File: config.mk
export PLATFORM = ihp-sg13g2
export DESIGN_NAME = uart_fifo_tx
export DESIGN_NICKNAME = d
export VERILOG_FILES = /design/src/rtl/uart_fifo_tx.sv
export SDC_FILE = /design/constraint.sdc
export NUM_CORES = 1
export LEC_CHECK = 0
export ABC_AREA = 1
export BUFFER_PORTS_ARGS = -buffer_cell sg13g2_buf_1
export CORE_ASPECT_RATIO = 0.7
export CORE_UTILIZATION = 50
export DETAILED_ROUTE_END_ITERATION = 16
export PLACE_DENSITY_LB_ADDON = 0.1
export SYNTH_ARGS = -nofsm -noshare
export SYNTH_HDL_FRONTEND = slang
export SYNTH_SLANG_ARGS = --single-unit
File: constraint.sdc
create_clock -name Clk -period 1.6 [get_ports Clk]
set_input_delay 0.32 -clock Clk [delete_from_list [all_inputs] [get_ports Clk]]
set_output_delay 0.32 -clock Clk [all_outputs]
set_load 0.02 [all_outputs]
File: src/rtl/uart_fifo_tx.sv
// UART transmitter fed from a FIFO: pops one byte, frames it as start/8 data/
// [parity]/stop and shifts it out LSB first. Back-to-back frames when enabled.
// Optional feature: define UART_TX_PARITY_EN to insert an even-parity bit.
module uart_fifo_tx #(
    parameter int unsigned CLKS_PER_BIT = 16,
    parameter int unsigned STOP_BITS    = 1
) (
    input  logic       Clk,
    input  logic       Reset,
    input  logic       Tx_En,
    input  logic [7:0] Fifo_Data,
    input  logic [3:0] Fifo_Status,
    output logic       Fifo_Read,
    output logic       Tx,
    output logic       Busy,
    output logic       Tx_Done
);

    localparam int unsigned CNT_W  = 16;
    localparam int unsigned DATA_W = 8;
    localparam int unsigned IDX_W  = 3;

    localparam logic [CNT_W-1:0] CNT_LAST  = CNT_W'(CLKS_PER_BIT - 1);
    localparam logic [IDX_W-1:0] IDX_LAST  = IDX_W'(DATA_W - 1);
    localparam logic             STOP_LAST = 1'(STOP_BITS - 1);

    typedef enum logic [2:0] {
        IDLE,
        FETCH,
        LOAD,
        START,
        DATA,
`ifdef UART_TX_PARITY_EN
        PARITY,
`endif
        STOP
    } state_t;

    state_t              state, state_n;
    logic [CNT_W-1:0]    bit_cnt, bit_cnt_n;
    logic [IDX_W-1:0]    bit_idx, bit_idx_n;
    logic                stop_idx, stop_idx_n;
    logic [DATA_W-1:0]   shift_reg, shift_reg_n;
    logic                tx_n, busy_n, read_n, done_n;
    logic                fifo_empty;
    logic                bit_end;
    logic                unused_status;
`ifdef UART_TX_PARITY_EN
    logic                parity_bit, parity_bit_n;
`endif

    // Only the empty flag matters; the other FIFO flags are deliberately ignored.
    assign fifo_empty    = Fifo_Status[0];
    assign unused_status = ^Fifo_Status[3:1];
    assign bit_end       = (bit_cnt == CNT_LAST);

    // Next-state logic; outputs are derived from next-state values so the
    // registered outputs line up with the state they describe.
    always_comb begin
        state_n     = state;
        bit_cnt_n   = bit_cnt;
        bit_idx_n   = bit_idx;
        stop_idx_n  = stop_idx;
        shift_reg_n = shift_reg;
`ifdef UART_TX_PARITY_EN
        parity_bit_n = parity_bit;
`endif

        case (state)
            IDLE: begin
                if (Tx_En && !fifo_empty) state_n = FETCH;
            end
            FETCH: begin
                state_n = LOAD;
            end
            LOAD: begin
                shift_reg_n = Fifo_Data;
`ifdef UART_TX_PARITY_EN
                parity_bit_n = ^Fifo_Data;
`endif
                bit_cnt_n   = '0;
                state_n     = START;
            end
            START: begin
                if (bit_end) begin
                    bit_cnt_n = '0;
                    bit_idx_n = '0;
                    state_n   = DATA;
                end else begin
                    bit_cnt_n = bit_cnt + CNT_W'(1);
                end
            end
            DATA: begin
                if (bit_end) begin
                    bit_cnt_n   = '0;
                    shift_reg_n = {1'b0, shift_reg[DATA_W-1:1]};
                    if (bit_idx == IDX_LAST) begin
                        bit_idx_n  = '0;
                        stop_idx_n = 1'b0;
`ifdef UART_TX_PARITY_EN
                        state_n    = PARITY;
`else
                        state_n    = STOP;
`endif
                    end else begin
                        bit_idx_n = bit_idx + IDX_W'(1);
                    end
                end else begin
                    bit_cnt_n = bit_cnt + CNT_W'(1);
                end
            end
`ifdef UART_TX_PARITY_EN
            PARITY: begin
                if (bit_end) begin
                    bit_cnt_n  = '0;
                    stop_idx_n = 1'b0;
                    state_n    = STOP;
                end else begin
                    bit_cnt_n = bit_cnt + CNT_W'(1);
                end
            end
`endif
            STOP: begin
                if (bit_end) begin
                    bit_cnt_n = '0;
                    if (stop_idx == STOP_LAST) begin
                        stop_idx_n = 1'b0;
                        state_n    = (Tx_En && !fifo_empty) ? FETCH : IDLE;
                    end else begin
                        stop_idx_n = stop_idx + 1'b1;
                    end
                end else begin
                    bit_cnt_n = bit_cnt + CNT_W'(1);
                end
            end
            default: begin
                state_n = IDLE;
            end
        endcase

        tx_n = 1'b1;
        case (state_n)
            START:   tx_n = 1'b0;
            DATA:    tx_n = shift_reg_n[0];
`ifdef UART_TX_PARITY_EN
            PARITY:  tx_n = parity_bit_n;
`endif
            default: tx_n = 1'b1;
        endcase

        busy_n = (state_n != IDLE);
        read_n = (state_n == FETCH);
        done_n = (state_n == STOP) && (bit_cnt_n == CNT_LAST) && (stop_idx_n == STOP_LAST);
    end

    // State, datapath and output registers; reset forces the idle line at once.
    always_ff @(posedge Clk or posedge Reset) begin
        if (Reset) begin
            state     <= IDLE;
            bit_cnt   <= '0;
            bit_idx   <= '0;
            stop_idx  <= 1'b0;
            shift_reg <= '0;
`ifdef UART_TX_PARITY_EN
            parity_bit <= 1'b0;
`endif
            Tx        <= 1'b1;
            Busy      <= 1'b0;
            Fifo_Read <= 1'b0;
            Tx_Done   <= 1'b0;
        end else begin
            state     <= state_n;
            bit_cnt   <= bit_cnt_n;
            bit_idx   <= bit_idx_n;
            stop_idx  <= stop_idx_n;
            shift_reg <= shift_reg_n;
`ifdef UART_TX_PARITY_EN
            parity_bit <= parity_bit_n;
`endif
            Tx        <= tx_n;
            Busy      <= busy_n;
            Fifo_Read <= read_n;
            Tx_Done   <= done_n;
        end
    end

endmodule

## Word level (Yosys, flattened, before mapping)

Cells that the tools add are included.

| cells by class | value |
|---|---|
| add/sub/neg operators | 3 |
| eq/ne operators | 14 |
| muxes and demuxes | 22 |
| bitwise operators | 1 |
| reduce and logical (&&, ||, !) cells | 11 |

Operators by type and width:

| kind | count |
|---|---|
| $eq 16x4->1 const B | 2 |
| $pmux 16 s2 | 1 |
| $mux 3 | 9 |
| $pmux 3 s6 | 1 |
| $add 16x1->16 const B | 1 |
| $mux 16 | 1 |
| $pmux 8 s2 | 1 |
| $eq 3x3->1 const B | 5 |
| $eq 3x2->1 const B | 3 |
| $mux 8 | 1 |
| $eq 3x1->1 const B | 2 |
| $pmux 3 s2 | 1 |
| $mux 1 | 5 |
| $ne 2x2->1 const B | 2 |
| $pmux 1 s2 | 2 |
| $reduce_bool 2->1 | 2 |
| $add 3x1->3 const B | 1 |
| $logic_and 1x1->1 | 3 |
| $logic_not 3->1 | 1 |
| $reduce_and 3->1 | 1 |
| $reduce_bool 3->1 | 1 |
| $reduce_or 3->1 | 1 |
| $reduce_and 2->1 | 1 |
| $add 1x1->1 const B | 1 |
| 2 further kinds | 2 |

| word-level totals | value |
|---|---|
| register bits after elaboration | 35 |
| input bits | 15 |
| output and inout port bits | 4 |
| logic and storage cells | 61 |

## Longest topological paths before layout

| depth | value |
|---|---|
| depth in word-level cells | 9 |
| gate-level depth with buffers | 16 |

## Least setup slack after synthesis

OpenSTA, ideal clock, no wires.

| timing | value |
|---|---|
| path kind | flip-flop to flip-flop |
| from | register bit_cnt[0] |
| to | register Tx_Done |
| arrival time | 1.404 ns |
| required time | 1.473 ns |
| slack | 0.069 ns |
| stages on the path, launching flop included | 15 |
| buffers on the path | 0 |
| path through | dfrbpq_1 > nand2_2 > nor2_2 > nand3_1 > nor3_2 > nand3_1 > nor2b_2 > nand3_1 > nor2_2 > nand2_2 > nor2b_2 > inv_1 > nand2_2 > nand3_1 > nor3_2 |

| on the way | value |
|---|---|
| longest elaborated chain between the ends | 6 |
| elaborated cells on any way between the ends | 16 |
| classes of those cells | add/sub: 1; eq/ne: 3; mux: 9; bitwise: 1; reduce/logical: 2 |

RTL lines:

| what | RTL line | text |
|---|---|---|
| start: declaration | 40 | `logic [CNT_W-1:0] bit_cnt, bit_cnt_n;` |
| start signal: assignment | 173 | `bit_cnt <= bit_cnt_n;` |
| $add 16x1->16 / $eq 16x4->1 (equally long branches) | -- |  |
| $mux 16, or another cell as far along | 85, 94, 124 |  |
| $pmux 16 s2 / $pmux 3 s6 (equally long branches) | 69 | `case (state)` |
| $eq 16x4->1 / $eq 3x3->1 (equally long branches) | 153 | `done_n = (state_n == STOP) && (bit_cnt_n == CNT_LAST) && (stop_idx_n == STOP_LAST);` |
| $logic_and 1x1->1 | 153 |  |
| $logic_and 1x1->1 (*) | 153 |  |
| named net done_n | 44 | `logic tx_n, busy_n, read_n, done_n;` |
| end signal: assignment | 183 | `Tx_Done <= done_n;` |
| end: declaration | 16 | `output logic Tx_Done` |

The timed path passes the listed nets; every way through them passes the cells marked *.
A chain may end at the register's enable or synchronous reset.

## Final worst setup path

| timing | value |
|---|---|
| from | register bit_cnt[1] |
| to | register Tx_Done |

| on the way | value |
|---|---|
| longest elaborated chain between the ends | 6 |
| elaborated cells on any way between the ends | 16 |
| classes of those cells | add/sub: 1; eq/ne: 3; mux: 9; bitwise: 1; reduce/logical: 2 |

RTL lines:

| what | RTL line |
|---|---|
| $add 16x1->16 / $eq 16x4->1 (equally long branches) | -- |
| $mux 16 (*) | 85, 94, 124 |
| $pmux 16 s2 (*) | 69 |
| named net bit_cnt_n[11] | 40 |
| $eq 16x4->1 (*) | 153 |
| $logic_and 1x1->1 (*) (2 in a row) | 153 |
| named net done_n | 44 |

Marked as above.

==> summary.md <==
| Metric | Value |
|---|---|
| Status | finished with violations |
| Failing checks | negative setup slack |
| Vias in the first global route | 1702 |
| Crit-path slowest cell | dfrbpq_2 |
| Startpoint Class | register |
| CTS root buf | buf_4 |
| Ports | 19 |
| Final Cell Area | between 3000 and 4000 µm² |
| Area of the core | 6200 µm² |
| Fin. max-slew vios | 0 |
| Switching Share | 14.19% |
| Reg2reg path depth | 14 |
| Flops & latches, synth | 35 |
| Total chip power | 1622 µW |
| Gr ovfl total | 0 |
| Worst Path Required | 1.69 ns |
| Iter 0 DRT Violations | 78 |
| Routed WL per cell | 18.22 µm |
| # Taps | 0 |
| Fmax | between 600 and 700 MHz |
| VDD IR-drop max | 4579 µV |
| Die Ht | 103.0 µm |
| Period utilisation layout | 101.0% |
| Layout area overhead | 19.69% |
| Pwr/cell area | 410.8 nW/µm² |
| First-pass GRT wire length | 9504 µm |
| CTS Hold Buffers Added | 0 |
| Hold WC Path Type | in -> reg |
| Post-Syn Instances | 234 |
| Crit path kind | reg -> reg |
| Number of max-fanout violations in the final report | 0 |
| Total track usage | 6.266% |
| Antenna Violating Nets Remaining | 0 |
| Die area | 13600 µm² |
| Critical Path Source | bit_cnt[1]$_DFF_PP0_ |
| Clk sink count | 35 |
| Worst skew pair latency | 0.23 ns |
| CP Max Fanout | 3 |
| Final setup violation count | 2 |
| Crit path time final | 1.615 ns |
| ANT cells | 0 |
| Max reg flops | 16 |
| Initial Utilization | 53.20% |
| Syn_nets | between 200 and 250 |
| RSZ-0062 raised after global routing | yes |
| Clk pwr share | 26.1% |
| Setup ws final | -0.01529 ns |
| Via count | 1625 |
| Worst rel slew slack | 90.25% |
| Seq/Total Area, Yosys | a little over 50% |
| Clock-pin slew on the worst setup and hold paths | about 0.04 ns |
| Final Hold Fails | 0 |
| Die W | 132.1 µm |
| CTS H-tree depth | 3 |
| Leakage | 0.1598 µW |
| Skew final | 0.008389 ns |
| Synthesized cell area | 3299 µm² |
| Num CTS Buffers | 9 |
| First-pass DRT Iterations | 4 |
| Final WL | between 5000 and 6000 µm |
| Hold Path Depth | 3 |
| CP max stage delay | 0.20 ns |
| Part of the power in registers | 72.0% |
| Via/cell ratio | about 5.2 |
| Setup TNS | -0.01877 ns |
| CTS Buffer Depth | 2 |
| Hold_sp | Fifo_Data[7] |
| Estimated wirelength of the detail-placed design | 4179 µm |
| Count of cell types in the netlist | 22 |
| Standard-cell rows | 17 |
| Crit path capture type | register |
| Post-layout nets | 322 |
| Post-place setup slack | -0.03892 ns |
| NetSw | 230.2 µW |
| Antenna violations before repair | 0 |
| Worst hold margin | 0.2731 ns |
| Largest net degree at the start of global routing | 9 |
| Int Pwr | roughly 1400 µW |
| Avg Cell Area, Syn | around 14 µm² |
| Port Buffers | 15 |
| DR DRC count | 0 |
| Synth warn | 1 |
| Cell mode on critical path | nand3_1 |
| Worst slew pin tran | 0.2444 ns |
| Max_cap viols | 0 |
| TritonCTS clock tree | done |
| CP cell instances | nand2_2 > nor2_2 > nand3_1 > buf_1 > nor3_2 > nand3_1 > nor2b_2 > nand3_1 > nor2_2 > buf_1 > nor2_1 > nor3_2 > nand3_1 > nor3_2 |
| Area post-placement | 3600 µm² |
| Crit Reg-Reg Startpoint | bit_cnt[1]$_DFF_PP0_ |
| WP data arrival | roughly 1.7 ns |
| Combinational share of power | under 10% |
| Share of cells above drive strength 1 | 12.58% |
| Placer Congestion | roughly 0.44 |
## cell usage after synthesis, drive strengths merged
master	n	area (µm²)
a21o	1	12.70
a21oi	7	68.95
a22oi	8	86.79
and2	1	10.89
buf	1	23.59
dfrbpq	35	1715
inv	45	244.9
nand2	53	399.2
nand2b	3	27.22
nand3	15	136.1
nand4	2	21.77
nor2	33	250.4
nor2b	8	79.83
nor3	5	59.88
nor4	1	10.89
o21ai	15	136.1
xnor2	1	14.52
## stage by stage
stage	util, %	cells
after floorplan	-	234
after global placement	58.06	277
after detailed placement	58.06	277
after CTS	62.22	303
after global routing	63.68	310
final	63.68	310
## routing by layer
metal | routed length [µm] | up-vias | GRT usage (%)
Metal1 | - | 911 | -
Metal2 | 2860 | 689 | 15.34
Metal3 | 2645 | 25 | 10.34
Metal4 | 142 | 0 | 0
Metal5 | 0 | - | 0
## logic make-up after synthesis
| family | count (synthesis) | share of synthesized area (%) |
|---|---|---|
| AO/OA/AOI/OAI | 31 | 9.233 |
| flip-flops | 35 | 51.98 |
| XOR/XNOR | 1 | 0.4401 |
| AND/OR/NAND/NOR | 121 | 30.20 |
| buffers and inverters | 46 | 8.142 |
## cells in the final DEF, fill, tap and decap left out, types with 5 or more instances in the layout
cell	netlist	final
nor2_2	3	6
a21oi_1	6	5
dfrbpq_1	35	33
nor2b_1	6	6
inv_1	45	48
nand3_1	15	15
o21ai_1	15	15
nand2_1	49	45
buf_4	0	10
buf_1	0	59
nor2_1	30	27
nand2_2	4	8
a22oi_1	8	8
## critical path, delay by kind of cell (launching register included)
family | cells | cell delay, ns
AND/OR/NAND/NOR | 12 | 1.09
buffers and inverters | 2 | 0.20
flip-flops | 1 | 0.20
## area by class of cell
class,instances,area (µm²)
fillers,327,2252
flip-flops and latches,35,1718
multi-input cells,153,1354
repair buffers,63,469.9
inverters,45,248.6
clock buffers,9,130.6
clock inverters,5,27.22
## final timing paths
path | end | slack [ns]
setup / recovery | Tx_Done$_DFF_PP0_ | -0.02
hold / removal | shift_reg[7]$_DFFE_PP0P_ | 0.27
setup reg to reg | Tx_Done$_DFF_PP0_ | -0.02
hold reg to reg | shift_reg[7]$_DFFE_PP0P_ | 0.29
max in group asynchronous | shift_reg[4]$_DFFE_PP0P_ | 0.80
min in group asynchronous | bit_cnt[3]$_DFF_PP0_ | 0.42
## power groups by stage
stage	sequential, µW	combinational (µW)	clock, µW
2_1_floorplan	1180	16.0	0
3_3_place_gp	1180	29.8	0
3_5_place_dp	1180	30.2	0
4_1_cts	1170	30.6	436
5_1_grt	1170	34.3	473
6_report	1170	30.1	424
## timing repair
item,in CTS,in global routing
resized for setup,5,10
pin swaps,6,13
setup endpoints to repair,1,12
setup buffers,12,7
(Power assumes the default switching activity.)
